The PDK used here is ASAP7 with modified .lib files: the timing, capacitance and power values were changed, while the .lef, .gds and wire RC files are unchanged. All results below are for the modified .lib, and differ from what the original PDK gives.

File: src/rtl/sync_edge_det.sv
`default_nettype none
// ============================================================================
// Module      : sync_edge_det
// Description : Per-channel synchroniser with registered edge pulses and
//               sticky event flags; optional debounce filter via DEBOUNCE_EN.
// Revision    : 1.0 - initial release
// ============================================================================
module sync_edge_det #(
  parameter int WIDTH     = 4,
  parameter int STAGES    = 2,
  parameter int DB_CYCLES = 4
) (
  input  logic             clk,
  input  logic             rst_n,
  input  logic [WIDTH-1:0] a,
  input  logic [WIDTH-1:0] clr,
  output logic [WIDTH-1:0] a_level,
  output logic [WIDTH-1:0] a_posedge,
  output logic [WIDTH-1:0] a_negedge,
  output logic [WIDTH-1:0] a_bothedge,
  output logic [WIDTH-1:0] evt_pos,
  output logic [WIDTH-1:0] evt_neg
);

  if (WIDTH < 1 || WIDTH > 32 || STAGES < 2 || STAGES > 4 ||
      DB_CYCLES < 2 || DB_CYCLES > 255) begin : g_param_check
    $error("sync_edge_det: parameter out of legal range");
  end

  logic [STAGES-1:0][WIDTH-1:0] r_sync;
  logic [WIDTH-1:0]             w_sync;
  logic [WIDTH-1:0]             w_filt;
  logic [WIDTH-1:0]             r_filt_d;
  logic [WIDTH-1:0]             w_rise;
  logic [WIDTH-1:0]             w_fall;
  logic [WIDTH-1:0]             r_pos;
  logic [WIDTH-1:0]             r_neg;
  logic [WIDTH-1:0]             r_both;
  logic [WIDTH-1:0]             r_evt_pos;
  logic [WIDTH-1:0]             r_evt_neg;

  // Stage 0 captures the raw asynchronous input; the last stage is usable.
  always_ff @(posedge clk or negedge rst_n) begin
    if (!rst_n) begin
      r_sync <= '0;
    end else begin
      r_sync <= {r_sync[STAGES-2:0], a};
    end
  end

  assign w_sync = r_sync[STAGES-1];

`ifdef DEBOUNCE_EN
  localparam logic [7:0] c_DB_LAST = 8'(DB_CYCLES - 1);

  for (genvar gi = 0; gi < WIDTH; gi++) begin : g_db
    logic [7:0] r_cnt;
    logic       r_filt;

    // Level only follows the synchronised input after DB_CYCLES stable cycles.
    always_ff @(posedge clk or negedge rst_n) begin
      if (!rst_n) begin
        r_cnt  <= '0;
        r_filt <= 1'b0;
      end else if (w_sync[gi] == r_filt) begin
        r_cnt <= '0;
      end else if (r_cnt == c_DB_LAST) begin
        r_filt <= w_sync[gi];
        r_cnt  <= '0;
      end else begin
        r_cnt <= r_cnt + 8'd1;
      end
    end

    assign w_filt[gi] = r_filt;
  end
`else
  assign w_filt = w_sync;
`endif

  assign w_rise = w_filt & ~r_filt_d;
  assign w_fall = ~w_filt & r_filt_d;

  // Sticky flags: a new event on the same edge as clr takes priority.
  always_ff @(posedge clk or negedge rst_n) begin
    if (!rst_n) begin
      r_filt_d  <= '0;
      r_pos     <= '0;
      r_neg     <= '0;
      r_both    <= '0;
      r_evt_pos <= '0;
      r_evt_neg <= '0;
    end else begin
      r_filt_d  <= w_filt;
      r_pos     <= w_rise;
      r_neg     <= w_fall;
      r_both    <= w_rise | w_fall;
      r_evt_pos <= (r_evt_pos & ~clr) | w_rise;
      r_evt_neg <= (r_evt_neg & ~clr) | w_fall;
    end
  end

  assign a_level    = w_filt;
  assign a_posedge  = r_pos;
  assign a_negedge  = r_neg;
  assign a_bothedge = r_both;
  assign evt_pos    = r_evt_pos;
  assign evt_neg    = r_evt_neg;

endmodule
`default_nettype wire

File: config.mk
export PLATFORM = asap7
export DESIGN_NAME = sync_edge_det
export DESIGN_NICKNAME = d
export VERILOG_FILES = /design/src/rtl/sync_edge_det.sv
export SDC_FILE = /design/constraint.sdc
export NUM_CORES = 1
export LEC_CHECK = 0
export ABC_CLOCK_PERIOD_IN_PS = 145
export BC_NLDM_LIB_FILES = /design/modified/asap7sc7p5t_AO_RVT_FF_nldm_211120.lib /design/modified/asap7sc7p5t_INVBUF_RVT_FF_nldm_220122.lib /design/modified/asap7sc7p5t_OA_RVT_FF_nldm_211120.lib /design/modified/asap7sc7p5t_SIMPLE_RVT_FF_nldm_211120.lib /design/modified/asap7sc7p5t_SEQ_RVT_FF_nldm_220123.lib
export BUFFER_PORTS_ARGS = -buffer_cell BUFx2_ASAP7_75t_R
export CORE_UTILIZATION = 25
export CORNER = BC
export DETAILED_ROUTE_END_ITERATION = 10
export HOLD_SLACK_MARGIN = 15.0
export PLACE_DENSITY = 0.54
export SLEW_MARGIN = 0
export SYNTH_ARGS = -nofsm -noshare
export SYNTH_HDL_FRONTEND = slang
export SYNTH_SLANG_ARGS = --single-unit
File: constraint.sdc
# times in ps, capacitances in fF
create_clock -name clk -period 145 [get_ports clk]
set_input_delay 29 -clock clk [delete_from_list [all_inputs] [get_ports clk]]
set_output_delay 29 -clock clk [all_outputs]
set_load 5 [all_outputs]
File: asap7_excerpts/config.mk
# Some lines of asap7/config.mk
# A value set with ?= is a default, which the design's own settings replace.
export DONT_USE_CELLS          = *x1p*_ASAP7* *xp*_ASAP7*
export DONT_USE_CELLS          += SDF* ICG*
export IO_PLACER_H             ?= M4
export IO_PLACER_V             ?= M5
export MIN_ROUTING_LAYER       ?= M2
export MIN_CLK_ROUTING_LAYER   ?= M4
export MAX_ROUTING_LAYER       ?= M7
File: asap7_excerpts/tech.lef
# Some lines of asap7/lef/asap7_tech_1x_201209.lef
LAYER M2
  TYPE ROUTING ;
  DIRECTION HORIZONTAL ;
  WIDTH 0.018 ;
  PITCH 0.045 0.036 ;
END M2
LAYER M3
  TYPE ROUTING ;
  DIRECTION VERTICAL ;
  PITCH 0.036 ;
  WIDTH 0.018 ;
END M3
LAYER M4
  TYPE ROUTING ;
  DIRECTION HORIZONTAL ;
  PITCH 0.048 ;
  WIDTH 0.024 ;
END M4
LAYER M5
  TYPE ROUTING ;
  DIRECTION VERTICAL ;
  PITCH 0.048 ;
  WIDTH 0.024 ;
END M5
LAYER M6
  TYPE ROUTING ;
  DIRECTION HORIZONTAL ;
  PITCH 0.064 ;
  WIDTH 0.032 ;
END M6
LAYER M7
  TYPE ROUTING ;
  DIRECTION VERTICAL ;
  PITCH 0.064 ;
  WIDTH 0.032 ;
  TYPE ROUTING ;
  DIRECTION VERTICAL ;
END M7
# Some lines of asap7/lef/asap7sc7p5t_28_R_1x_220121a.lef
SITE asap7sc7p5t
  CLASS CORE ;
  SIZE 0.054 BY 0.270 ;
END asap7sc7p5t
File: asap7_excerpts/setRC.tcl
# Some lines of asap7/setRC.tcl
# kohm/um and fF/um, for estimates until the routed wires are extracted.
set_layer_rc -layer M2 -resistance 4.62311E-02 -capacitance 1.84542E-01
set_layer_rc -layer M3 -resistance 3.63251E-02 -capacitance 1.53955E-01
set_layer_rc -layer M4 -resistance 2.03083E-02 -capacitance 1.89434E-01
set_layer_rc -layer M5 -resistance 1.93005E-02 -capacitance 1.71593E-01
set_layer_rc -layer M6 -resistance 1.18619E-02 -capacitance 1.76146E-01
set_layer_rc -layer M7 -resistance 1.25311E-02 -capacitance 1.47030E-01
set_wire_rc -signal -resistance 3.23151E-02 -capacitance 1.73323E-01
set_wire_rc -clock -resistance 5.13971E-02 -capacitance 1.44549E-01
File: asap7_excerpts/modified/cells.lib
/* modified .lib (not the original values) */
/* An excerpt, not the whole library; the values are the modified ones that the flow read. Cells:
   for some kinds of gate, the type with the most total area after synthesis (run 1). It also covers
   part of the worst setup path after layout (run 1). Some of that path's arcs have their delay
   table, with only the index points near the path's slews and loads. The other tables are samples,
   cut to their first index points. All files have the units and conditions of the first. Everything
   else is left out. */
/* /design/modified/asap7sc7p5t_INVBUF_RVT_FF_nldm_220122.lib (modified) */
library (asap7sc7p5t_INVBUF_RVT_FF_nldm_211120) {
  delay_model : table_lookup;
  capacitive_load_unit (1,ff);
  leakage_power_unit : "1pW";
  time_unit : "1ps";
  voltage_unit : "1V";
  input_threshold_pct_fall : 50;
  input_threshold_pct_rise : 50;
  nom_voltage : 0.77;
  output_threshold_pct_fall : 50;
  output_threshold_pct_rise : 50;
  slew_lower_threshold_pct_fall : 10;
  slew_lower_threshold_pct_rise : 10;
  slew_upper_threshold_pct_fall : 90;
  slew_upper_threshold_pct_rise : 90;
  lu_table_template (delay_template_7x7_x1) {
    variable_1 : input_net_transition;
    variable_2 : total_output_net_capacitance;
  }
  power_lut_template (power_template_7x7_x1) {
    variable_1 : input_transition_time;
    variable_2 : total_output_net_capacitance;
  }
  cell (BUFx2_ASAP7_75t_R) {
    area : 0.0729;
    leakage_power () {
      value : 189.613;
    }
    pin (Y) {
      direction : output;
      function : "A";
      max_capacitance : 92.16;
    }
    pin (A) {
      direction : input;
      capacitance : 0.600124;
    }
  }
  cell (BUFx6f_ASAP7_75t_R) {
    area : 0.1458;
    pin (Y) {
      direction : output;
      function : "A";
      max_capacitance : 184.32;
      timing () {
        related_pin : "A";
        timing_sense : positive_unate;
        timing_type : combinational;
        cell_rise (delay_template_7x7_x1) {
          index_1 ("5, 10, 20");
          index_2 ("2.88, 5.76");
          values ( \
            "12.9683, 14.9388", \
            "14.796, 16.7565", \
            "17.7369, 19.7201" \
          );
        }
      }
    }
    pin (A) {
      direction : input;
      capacitance : 1.38649;
    }
  }
  cell (INVx1_ASAP7_75t_R) {
    area : 0.04374;
    leakage_power () {
      value : 69.7987;
    }
    pin (Y) {
      direction : output;
      function : "!A";
      max_capacitance : 46.08;
      internal_power () {
        related_pin : "A";
        rise_power (power_template_7x7_x1) {
          index_1 ("5, 10");
          index_2 ("0.72, 1.44, 2.88");
          values ( \
            "0.296617, 0.305488, 0.312767", \
            "0.285591, 0.29093, 0.296333" \
          );
        }
      }
    }
    pin (A) {
      direction : input;
      capacitance : 0.64953;
    }
  }
  cell (INVx3_ASAP7_75t_R) {
    area : 0.0729;
    pin (Y) {
      direction : output;
      function : "!A";
      max_capacitance : 92.16;
      timing () {
        related_pin : "A";
        timing_sense : negative_unate;
        timing_type : combinational;
        cell_rise (delay_template_7x7_x1) {
          index_1 ("10, 20, 40");
          index_2 ("2.88, 5.76, 11.52");
          values ( \
            "8.40294, 11.5459, 17.5775", \
            "10.986, 15.1089, 21.5041", \
            "14.6868, 20.2347, 28.6338" \
          );
        }
      }
    }
    pin (A) {
      direction : input;
      capacitance : 1.86148;
    }
  }
}
/* /design/modified/asap7sc7p5t_OA_RVT_FF_nldm_211120.lib (modified) */
library (asap7sc7p5t_OA_RVT_FF_nldm_211120) {
  lu_table_template (delay_template_7x7_x1) {
    variable_1 : input_net_transition;
    variable_2 : total_output_net_capacitance;
  }
  power_lut_template (power_template_7x7_x1) {
    variable_1 : input_transition_time;
    variable_2 : total_output_net_capacitance;
  }
  cell (OAI22x1_ASAP7_75t_R) {
    area : 0.1458;
    leakage_power () {
      value : 266.573;
    }
    pin (Y) {
      direction : output;
      function : "(!A1 * !A2) + (!B1 * !B2)";
      max_capacitance : 46.08;
      timing () {
        related_pin : "A1";
        timing_sense : negative_unate;
        timing_type : combinational;
        cell_rise (delay_template_7x7_x1) {
          index_1 ("5, 10, 20");
          index_2 ("0.72, 1.44");
          values ( \
            "8.82348, 11.1812", \
            "10.1265, 12.4773", \
            "12.0338, 14.8125" \
          );
        }
      }
      internal_power () {
        related_pin : "B2";
        when : "(!A1 * A2 * !B1)";
        rise_power (power_template_7x7_x1) {
          index_1 ("5, 10, 20");
          index_2 ("0.72, 1.44");
          values ( \
            "0.771261, 0.773308", \
            "0.758045, 0.758677", \
            "0.755659, 0.757192" \
          );
        }
      }
    }
    pin (A1) {
      direction : input;
      capacitance : 0.982065;
    }
    pin (A2) {
      direction : input;
      capacitance : 1.09486;
    }
    pin (B1) {
      direction : input;
      capacitance : 0.9056;
    }
    pin (B2) {
      direction : input;
      capacitance : 1.02439;
    }
  }
}
/* /design/modified/asap7sc7p5t_SIMPLE_RVT_FF_nldm_211120.lib (modified) */
library (asap7sc7p5t_SIMPLE_RVT_FF_nldm_250407) {
  lu_table_template (delay_template_7x7) {
    variable_1 : input_net_transition;
    variable_2 : total_output_net_capacitance;
  }
  cell (AND2x2_ASAP7_75t_R) {
    area : 0.08748;
    cell_leakage_power : 133.429;
    leakage_power () {
      value : 133.429;
    }
    pin (Y) {
      direction : output;
      function : "(A * B)";
      max_capacitance : 92.16;
      timing () {
        related_pin : "A";
        timing_sense : positive_unate;
        timing_type : combinational;
        cell_rise (delay_template_7x7) {
          index_1 ("5, 10");
          index_2 ("1.44, 2.88, 5.76");
          values ( \
            "12.021, 14.0794, 17.6301", \
            "12.8234, 14.8798, 18.4258" \
          );
        }
      }
    }
    pin (A) {
      direction : input;
      capacitance : 0.435456;
    }
    pin (B) {
      direction : input;
      capacitance : 0.444298;
    }
  }
  cell (TIEHIx1_ASAP7_75t_R) {
    area : 0.04374;
    cell_leakage_power : 1.25403;
    leakage_power () {
      value : 1.25403;
    }
    pin (H) {
      direction : output;
      function : "1";
    }
  }
  cell (XOR2x1_ASAP7_75t_R) {
    area : 0.17496;
    cell_leakage_power : 177.372;
    leakage_power () {
      value : 177.372;
    }
    pin (Y) {
      direction : output;
      function : "(A * !B) + (!A * B)";
      max_capacitance : 46.08;
      timing () {
        related_pin : "A";
        timing_sense : non_unate;
        timing_type : combinational;
        cell_rise (delay_template_7x7) {
          index_1 ("5, 10");
          index_2 ("0.72, 1.44");
          values ( \
            "10.3186, 12.823", \
            "11.7559, 14.2717" \
          );
        }
      }
    }
    pin (A) {
      direction : input;
      capacitance : 1.59842;
    }
    pin (B) {
      direction : input;
      capacitance : 1.5951;
    }
  }
}
/* /design/modified/asap7sc7p5t_SEQ_RVT_FF_nldm_220123.lib (modified) */
library (asap7sc7p5t_SEQ_RVT_FF_nldm_220123) {
  lu_table_template (delay_template_7x7) {
    variable_1 : input_net_transition;
    variable_2 : total_output_net_capacitance;
  }
  power_lut_template (passive_power_template_7x1) {
    variable_1 : input_transition_time;
  }
  cell (DFFASRHQNx1_ASAP7_75t_R) {
    area : 0.37908;
    leakage_power () {
      value : 390.876;
    }
    pin (QN) {
      direction : output;
      function : "IQN";
      max_capacitance : 46.08;
      timing () {
        related_pin : "CLK";
        timing_sense : non_unate;
        timing_type : rising_edge;
        cell_fall (delay_template_7x7) {
          index_1 ("20, 40");
          index_2 ("1.44, 2.88");
          values ( \
            "39.8488, 45.4782", \
            "43.5394, 49.1607" \
          );
        }
      }
    }
    pin (CLK) {
      direction : input;
      capacitance : 0.457868;
      internal_power () {
        when : "(!D * !RESETN * !SETN * !QN)";
        rise_power (passive_power_template_7x1) {
          index_1 ("5, 10, 20");
          values ( \
            "0.39471, 0.388999, 0.383467" \
          );
        }
      }
    }
    pin (D) {
      direction : input;
      capacitance : 0.56732;
    }
    pin (RESETN) {
      direction : input;
      capacitance : 0.730647;
    }
    pin (SETN) {
      direction : input;
      capacitance : 1.05966;
    }
    ff (IQN,IQNN) {
      clear : "!SETN";
      clocked_on : "CLK";
      next_state : "!D";
      preset : "!RESETN";
    }
  }
}
Results with the modified .lib:
Cells and area after synthesis (run 1), for the excerpt's cell types
instances and area
  cell type                     number  total area (µm²)
  DFFASRHQNx1                   32      12.131
  INVx1                         28      1.225
  OAI22x1                       8       1.166
  AND2x2                        8       0.700
  XOR2x1                        4       0.700
  BUFx2                         4       0.292
  INVx3                         3       0.219
  TIEHIx1                       1       0.044
  types not in the excerpt (1)  1       0.102
  all cells                     89      16.577

Slew, load and delay along the final worst setup path (run 1)
Extracted parasitics: loads include the wires, and delays are computed at the effective capacitance, not at the whole load.

start of the path
  path type = register -> output
  launch clock arrival = 41.4 ps

arcs
  cell type    timing arc  edges       wire delay to the input (ps)  slew at the input (ps)  fanout  load capacitance (fF)  arc delay (ps)
  DFFASRHQNx1  CLK->QN     rise->fall  0.0                           22.8                    2       2.80                   45.5
  INVx3        A->Y        fall->rise  0.3                           23.9                    4       3.61                   12.7
  BUFx6f       A->Y        rise->rise  0.4                           15.9                    1       5.34                   17.9

end of the path
  arrival time = 118.9 ps
  required time = 116.0 ps
  path slack = -2.9 ps

Results with the modified .lib:
==> impl_metrics.ini, run 1 <==
[global_routing]
grt_usage_pct = 3.61
grt_max_degree = 33
grt_pass1_vias = 1093
grt_overflow = 0
grt_pass1_wl_um = 452

[routing]
wl_per_cell_um = 1.07
routed_wl_um = 270
dr_wl_m3_um = 134
first_pass_iters = 2
wl_m4_um = 34
vias = 1053
first_iter_violations = 19
wl_m2_um = 87
drc = 0
final_antenna_net_count = 0
vias_per_cell = 4.16

[sta]
fmax_ghz = 6.76
finalSetupViolCount = 3
hold_violations = 0
max_slew.worst_pin.slew_ps = 111
max_slew_margin_pct = 65.4
setup_slack_ps = -2.88
fin_hold_ws_ps = 21.0
rsz0062_at_grt = true
fin_crit_sh_pct = 102
slew_viol_final = 0
fin_setup_tns_ps = -4.68
min_period_ps = 148
skew_ps = 3.04

[clock_tree]
htree_levels = 2
insertion_delay_ps = 41
clock_sinks = 32
cts_made_buffers = 5
cts_tree = done
clk_path_buf_depth = 2
path_clk_slew_ps = 23
cts-root-buf = BUFx2

[floorplan]
num_io_pins = 34
fp.dieArea_um2 = 103
rows = 29
chipHeight_um = 10.1
initial_core_util_pct = 26.1
die_w_um = 10.1
design.core.area_um2 = 63.4

[yosys]
ys_seq_elements = 32
ys_types = 9
netlist_instances = 89
syn_area_um2 = 16.6
syn_area_per_cell_um2 = 0.186
ys_seq_area_share_pct = 73.2
ys_warn_count = 1

[job]
cap_violations = 0

[power_and_ir_drop]
p_leak_uw = 0.0219
power_density_nw_per_um2 = 29100
peakVddDrop_v = 0.00498

[finish]
drive_above_1_share_pct = 46.7
area_delta_synth_final_pct = 56.4
fin_nets = 205
antenna_cells = 0
fillers = 327
final_cell_area_um2 = 25.9

[placement]
dp.final_hpwl_um = 182
placed_cell_area_um2 = 21.7
gp_congestion = 0.506
port_buffers = 33

[critical_path]
crit_fanout = 4
setup.worst_path.class = register to primary output
worstSetupStartpointType = register
arrival_ps = 119
reg2reg_slack_ps = 31
reg2reg_depth = 3
endpoint_kind = primary output
crit_required_ps = 116

[status]
violations = setup timing
status = complete, but fails checks

[min_path]
hp-class = input port to async pin
[layout by cell type, fill, tap and decap left out]
| cell | instances |
|---|---|
| INVx5 | 1 |
| BUFx6f | 5 |
| AND2x2 | 8 |
| BUFx3 | 32 |
| TIEHIx1 | 32 |
| OAI22x1 | 8 |
| DFFASRHQNx1 | 32 |
| INVx1 | 28 |
| XOR2x1 | 4 |
| BUFx2 | 42 |
| INVx3 | 3 |
[power breakdown]
part / internal [uW] / switching (uW)
Sequential: 328 / 13.5
Clock: 125 / 99.3
Combinational: 112 / 75.7
[final cells by class]
| type | count | area, um2 | share of cell area, % |
|---|---|---|---|
| sequential | 32 | 12.1 | 46.8 |
| timing repair buffer | 72 | 6.01 | 23.2 |
| multi-input combinational | 20 | 2.57 | 9.90 |
| tap | 58 | 1.69 | 6.52 |
| inverter | 32 | 1.55 | 5.96 |
| tie | 32 | 1.40 | 5.40 |
| clock buffer | 7 | 0.583 | 2.25 |
[worst paths after layout]
kind                             from            end
hold / removal                  rst_n      r_sync[0]
setup reg to reg           a_level[3]  a_bothedge[3]
min in group clk               clr[0]     evt_neg[0]
setup / recovery           a_level[2]     a_level[2]
max in group asynchronous       rst_n   a_posedge[1]
hold reg to reg             r_sync[3]     a_level[3]
[registers in the layout (all words and copies together), names as in the netlist]
name and flops:
evt_neg 4, a_negedge 4, evt_pos 4, a_level 4, r_sync 4, a_bothedge 4, r_filt_d 4, a_posedge 4
[cell families after synthesis]
kind of cell              after synthesis  synth area share [%]
AOI/OAI and AO/OA                       8                  7.04
buffers and inverters                  36                  11.1
and+or+nand+nor                         8                  4.22
other                                   1                 0.264
xor gates and xnor gates                4                  4.22
DFF                                    32                  73.2
[critical path: stages (launching register included)]
cell and delay (ps):
DFFASRHQNx1 46, INVx3 13, BUFx6f 18
[per-layer routing]
layer | GRT usage [%] | up-vias | part of all wire (%)
M4 | 2.76 | 19 | 13
M3 | 7.34 | 46 | 50
M5 | 1.73 | 0 | 4.8
M7 | 0 | - | 0
M2 | 5.94 | 570 | 32
M1 | - | 418 | -
M6 | 0 | 0 | 0
[through the flow]
step	worst slack, ps	utilization (%)	total power [uW]	cells
CTS	-5.01	39.7	744	246
global placement	29.5	34.3	478	207
global route	-9.10	40.9	778	253
floorplan	31.3	-	432	120
finish	-2.88	40.9	754	253
detailed placement	28.9	34.3	479	207
[synth_stat cells]
cell	n	area (um2)
OAI22x1	8	1.17
INVx3	3	0.219
BUFx2	4	0.292
AND2x2	8	0.700
TIEHIx1	1	0.0437
DFFASRHQNx1	32	12.1
INVx1	28	1.22
XOR2x1	4	0.700
INVx5	1	0.102
[timing repair]
action / in CTS / in global routing
pin swaps: 0 / 0
hold buffers: 21 / 0
gates cloned: 0 / 0
gates resized for setup: 19 / 7
setup buffers: 11 / 7
endpoints found under the setup margin: 12 / 18
hold endpoints to repair: 44 / 0
(Power assumes the default switching activity.)
==> run 2, diff against run 1 <==
Settings changed: ABC_AREA from default to 1.
Results with the modified .lib:
==> impl_metrics.ini, run 2 <==
[status]
status = complete, but fails checks
violations = setup timing

[routing]
final_antenna_net_count = 0
routed_wl_um = 250
vias = 1065
vias_per_cell = 3.99
wl_per_cell_um = 0.936
first_pass_iters = 2
drc = 0
first_iter_violations = 5

[sta]
fmax_ghz = 6.85
min_period_ps = 146
fin_hold_ws_ps = 20.2
max_slew.worst_pin.slew_ps = 109
rsz0062_at_grt = true
fin_crit_sh_pct = 101
max_slew_margin_pct = 66.0
skew_ps = 2.29
slew_viol_final = 0
finalSetupViolCount = 2
hold_violations = 0
setup_slack_ps = -0.959

[critical_path]
arrival_ps = 117
r2r-end = evt_pos[0]
worstSetupStartpointType = register
cp_slowest_cell = DFFASRHQNx1
reg2reg_slack_ps = 31
setup.worst_path.class = register to primary output
endpoint_kind = primary output
crit_required_ps = 116
path_cells = INVx4 -> BUFx6f
worst_path_dominant_cell_family = flip-flops
max_stage_delay_ps = 47
critPathBufInv = 2
timing.rr.start = a_level[0]
crit_fanout = 2
reg2reg_depth = 5

[yosys]
synth_commonest_cells = DFFASRHQNx1 (32), NAND2x1 (24), INVx1 (20), INVx2 (20)
synth_top_cell_by_area = DFFASRHQNx1
synth_comb_area_leader = buffers and inverters
synth_most_common_cell = DFFASRHQNx1
synthXorXnorAreaFrac_pct = 0
syn_area_per_cell_um2 = 0.161
ys_seq_elements = 32
ys_seq_area_share_pct = 69.2
yosys.area.top_type_share_pct = 69.2
synth-adder-area-share_pct = 0
ys_types = 8
synth_flop_cell = DFFASRHQNx1
netlist_instances = 109
synth_compound_area_share_pct = 0
ys_warn_count = 1
async_flop_share_pct = 100
syn_area_um2 = 17.5
synth-simple-area-share_pct = 15.3
synth_area_leaders = DFFASRHQNx1 (69%), NAND2x1 (12%), INVx2 (6.7%), INVx1 (5.0%), NAND2x2 (3.3%)

[global_routing]
grt_pass1_wl_um = 428
grt_pass1_vias = 1044
grt_overflow = 0
grt_usage_pct = 3.17
grt_max_degree = 33

[clock_tree]
cts_made_buffers = 5
clk_path_buf_depth = 2
path_clk_slew_ps = 23
cts-root-buf = BUFx2
cts_tree = done
insertion_delay_ps = 42
clock_sinks = 32
htree_levels = 2

[power_and_ir_drop]
switching_power_uw = 194
seq_power_share_pct = 42.3
p_int_uw = 601
power_density_nw_per_um2 = 29600
p_clk_share_pct = 34.1
peakVddDrop_v = 0.00491
p_leak_uw = 0.0253
p_comb_share_pct = 23.6
power.share.switching_pct = 24.4

[finish]
multiInputGateArea_um2 = 2.68
most-common-layout-cells = BUFx2 (39), DFFASRHQNx1 (32), TIEHIx1 (32), NAND2x1 (24)
fin_nets = 217
fillers = 351
final_cell_area_um2 = 26.9
antenna_cells = 0
seq_area_um2 = 12.1
layoutNonFillerInstCount = 267
drive_above_1_share_pct = 47.8
fin_util_pct = 39.9
area_delta_synth_final_pct = 53.2
layout_commonest_cell = BUFx2

[placement]
gp_congestion = 0.507
dpl.cell_count = 229
placed_cell_area_um2 = 22.8
dp.final_hpwl_um = 181
port_buffers = 33

[floorplan]
fp.dieArea_um2 = 108
die_w_um = 10.4
initial_core_util_pct = 26.0
design.core.area_um2 = 67.4
chipHeight_um = 10.4
num_io_pins = 34
rows = 30

[min_path]
whs_path_depth = 5
holdPathEnd = evt_neg[0]
worstHoldStart = clr[0]
hp-class = input port to register

[job]
cap_violations = 0
==> run 2: metal layers <==
metal  track usage (%)  routed length, um
M5                1.78                 15
M7                   0                  0
M3                6.39                124
M4                1.97                 17
M6                   0                  0
M2                5.48                 92
==> run 2: cell type report <==
class | instances | share of cell area [%]
tie | 32 | 5.21
timing repair buffer | 64 | 21.6
clock buffer | 7 | 2.66
inverter | 44 | 8.90
sequential | 32 | 45.1
tap | 60 | 6.51
multi-input combinational | 28 | 9.98
==> run 2: worst max path at each step <==
stage	startpoint	endpoint	slack, ps	cells after the start
2_1_floorplan	a_level[0]	a_level[0]	39	2
3_3_place_gp	a_level[0]	a_level[0]	37	2
3_5_place_dp	a_level[2]	a_level[2]	36	2
4_1_cts	a_level[3]	a_level[3]	-3	2
5_1_grt	a_level[3]	a_level[3]	-7	2
6_report	a_level[3]	a_level[3]	-1	2
==> run 2: what timing repair did <==
item | CTS | global route
setup endpoints to repair | 12 | 16
gates resized for setup | 20 | 20
setup buffers | 8 | 6
hold endpoints to repair | 44 | 0
hold buffers | 17 | 0
==> run 2: logic make-up (layout without fill, tap and decap cells) <==
logic type             Yosys count  after routing
and+or+nand+nor                 28             28
DFF                             32             32
other                            1             32
buffers and inverters           48            115
==> run 2: power by group through the flow <==
stage	clock, uW	sequential (uW)	combinational [uW]
3_5_place_dp	0	346	126
4_1_cts	279	337	161
5_1_grt	285	338	195
2_1_floorplan	0	345	83.7
3_3_place_gp	0	346	126
6_report	271	336	187
==> run 2: tightest hold or removal path, delay by kind of cell <==
kind	cells	cell delay [ps]
buf+inv	3	33
simple gates	2	12
==> run 2: per-stage QoR <==
stage               setup slack, ps  TNS [ps]  total power, uW
detailed placement             36.2         0              472
global route                  -6.71     -21.4              817
finish                       -0.959     -1.36              795
floorplan                      38.7         0              429
CTS                           -2.65     -7.66              777
global placement               37.1         0              472
==> run 3, diff against run 2 <==
Settings changed: CORE_ASPECT_RATIO from default to 1.5.
Results with the modified .lib:
==> impl_metrics.ini, run 3 (synthesis results as in run 2) <==
[global_routing]
busiest_layer = M3
grt_max_degree = 33
grt_overflow = 0
use_m3_pct = 7.03
grt_usage_pct = 3.44
grt_pass1_wl_um = 446
grt_pass1_vias = 1081
m4_usage_pct = 2.65
use_m2_pct = 5.19

[power_and_ir_drop]
p_leak_uw = 0.0259
p_clk_share_pct = 32.2
power_density_nw_per_um2 = 28400
p_comb_share_pct = 24.7
p_total_uw = 782
switching_power_uw = 197
power.share.switching_pct = 25.2
p_int_uw = 585
seq_power_share_pct = 43.0
peakVddDrop_v = 0.00474

[sta]
fin_hold_ws_ps = 19.0
skew_ps = 3.33
finalSetupViolCount = 4
max_slew_margin_pct = 66.3
hold_violations = 0
slew_viol_final = 0
min_period_ps = 148
fmax_ghz = 6.77
setup_slack_ps = -2.66
rsz0062_at_grt = true
fin_crit_sh_pct = 102
max_slew.worst_pin.slew_ps = 108

[clock_tree]
cts-root-buf = BUFx2
htree_levels = 2
cts_tree = done
insertion_delay_ps = 43
clk_path_buf_depth = 2
path_clk_slew_ps = 23
clock_sinks = 32
cts_made_buffers = 5

[routing]
routed_wl_um = 271
vias = 1077
first_pass_iters = 2
final_antenna_net_count = 0
vias_per_cell = 3.79
drc = 0
wl_per_cell_um = 0.954
first_iter_violations = 3

[floorplan]
rows = 37
fp.dieArea_um2 = 108
chipHeight_um = 12.3
die_w_um = 8.84
initial_core_util_pct = 25.8
num_io_pins = 34
design.core.area_um2 = 68.0

[critical_path]
crit_required_ps = 116
arrival_ps = 119
worstSetupStartpointType = register
endpoint_kind = primary output
crit_fanout = 2
setup.worst_path.class = register to primary output

[finish]
drive_above_1_share_pct = 48.6
fin_nets = 219
most-common-layout-cells = BUFx2 (33), DFFASRHQNx1 (32), TIEHIx1 (32), BUFx3 (28), NAND2x1 (24)
fin_util_pct = 40.5
layout_commonest_cell = BUFx2
layoutNonFillerInstCount = 284
final_cell_area_um2 = 27.5
antenna_cells = 0
area_delta_synth_final_pct = 57.0

[placement]
port_buffers = 33
placed_cell_area_um2 = 23.2
gp_congestion = 0.505
dpl.cell_count = 243
dp.final_hpwl_um = 186

[status]
violations = setup timing
status = complete, but fails checks

[job]
cap_violations = 0

[min_path]
hp-class = input port to register
[run 3: power by group through the flow]
| stage | clock [uW] | sequential, uW | combinational (uW) |
|---|---|---|---|
| 6_report | 252 | 337 | 193 |
| 5_1_grt | 271 | 338 | 201 |
| 4_1_cts | 261 | 337 | 160 |
| 3_5_place_dp | 0 | 346 | 126 |
| 3_3_place_gp | 0 | 346 | 126 |
| 2_1_floorplan | 0 | 345 | 83.7 |
[run 3: layer usage]
metal	vias to the layer above	wire length (um)
M5	0	15
M7	-	0
M6	0	0
M1	445	-
M4	23	24
M3	50	140
M2	559	89
[run 3: metrics by stage]
stage | setup WS (ps) | setup TNS, ps
after detailed placement | 36.3 | 0
after CTS | -5.97 | -17.1
after global placement | 37.1 | 0
after global routing | -9.70 | -64.7
final | -2.66 | -7.62
after floorplan | 38.7 | 0
[run 3: worst paths after layout]
path,endpoint,cells past startpoint,startpoint,slack (ps)
max,a_level[2],2,a_level[2],-3
min,evt_neg[2],5,clr[2],19
max reg2reg,a_bothedge[0],5,a_level[0],28
min reg2reg,a_level[1],1,r_sync[1],29
max in group asynchronous,a_negedge[0],2,rst_n,104
min in group asynchronous,a_level[3],2,rst_n,21
[run 3: area by class of cell]
cell class | count | area, um2
clock buffer | 8 | 0.685
tie | 32 | 1.40
multi-input combinational | 28 | 2.68
sequential | 32 | 12.1
timing repair buffer | 66 | 6.09
tap | 74 | 2.16
inverter | 44 | 2.39
fill | 368 | 40.4
[run 3: critical path: stages (launching register included)]
cell,delay (ps)
DFFASRHQNx1,47
INVx4,10
BUFx6f,17
[run 3: what timing repair did]
| action | 4_1_cts | 5_1_grt |
|---|---|---|
| endpoints found under the hold margin | 44 | 0 |
| pin swaps | 0 | 0 |
| gates resized for setup | 22 | 26 |
| setup buffers | 6 | 10 |
| hold buffers | 17 | 0 |
| setup endpoints to repair | 12 | 24 |
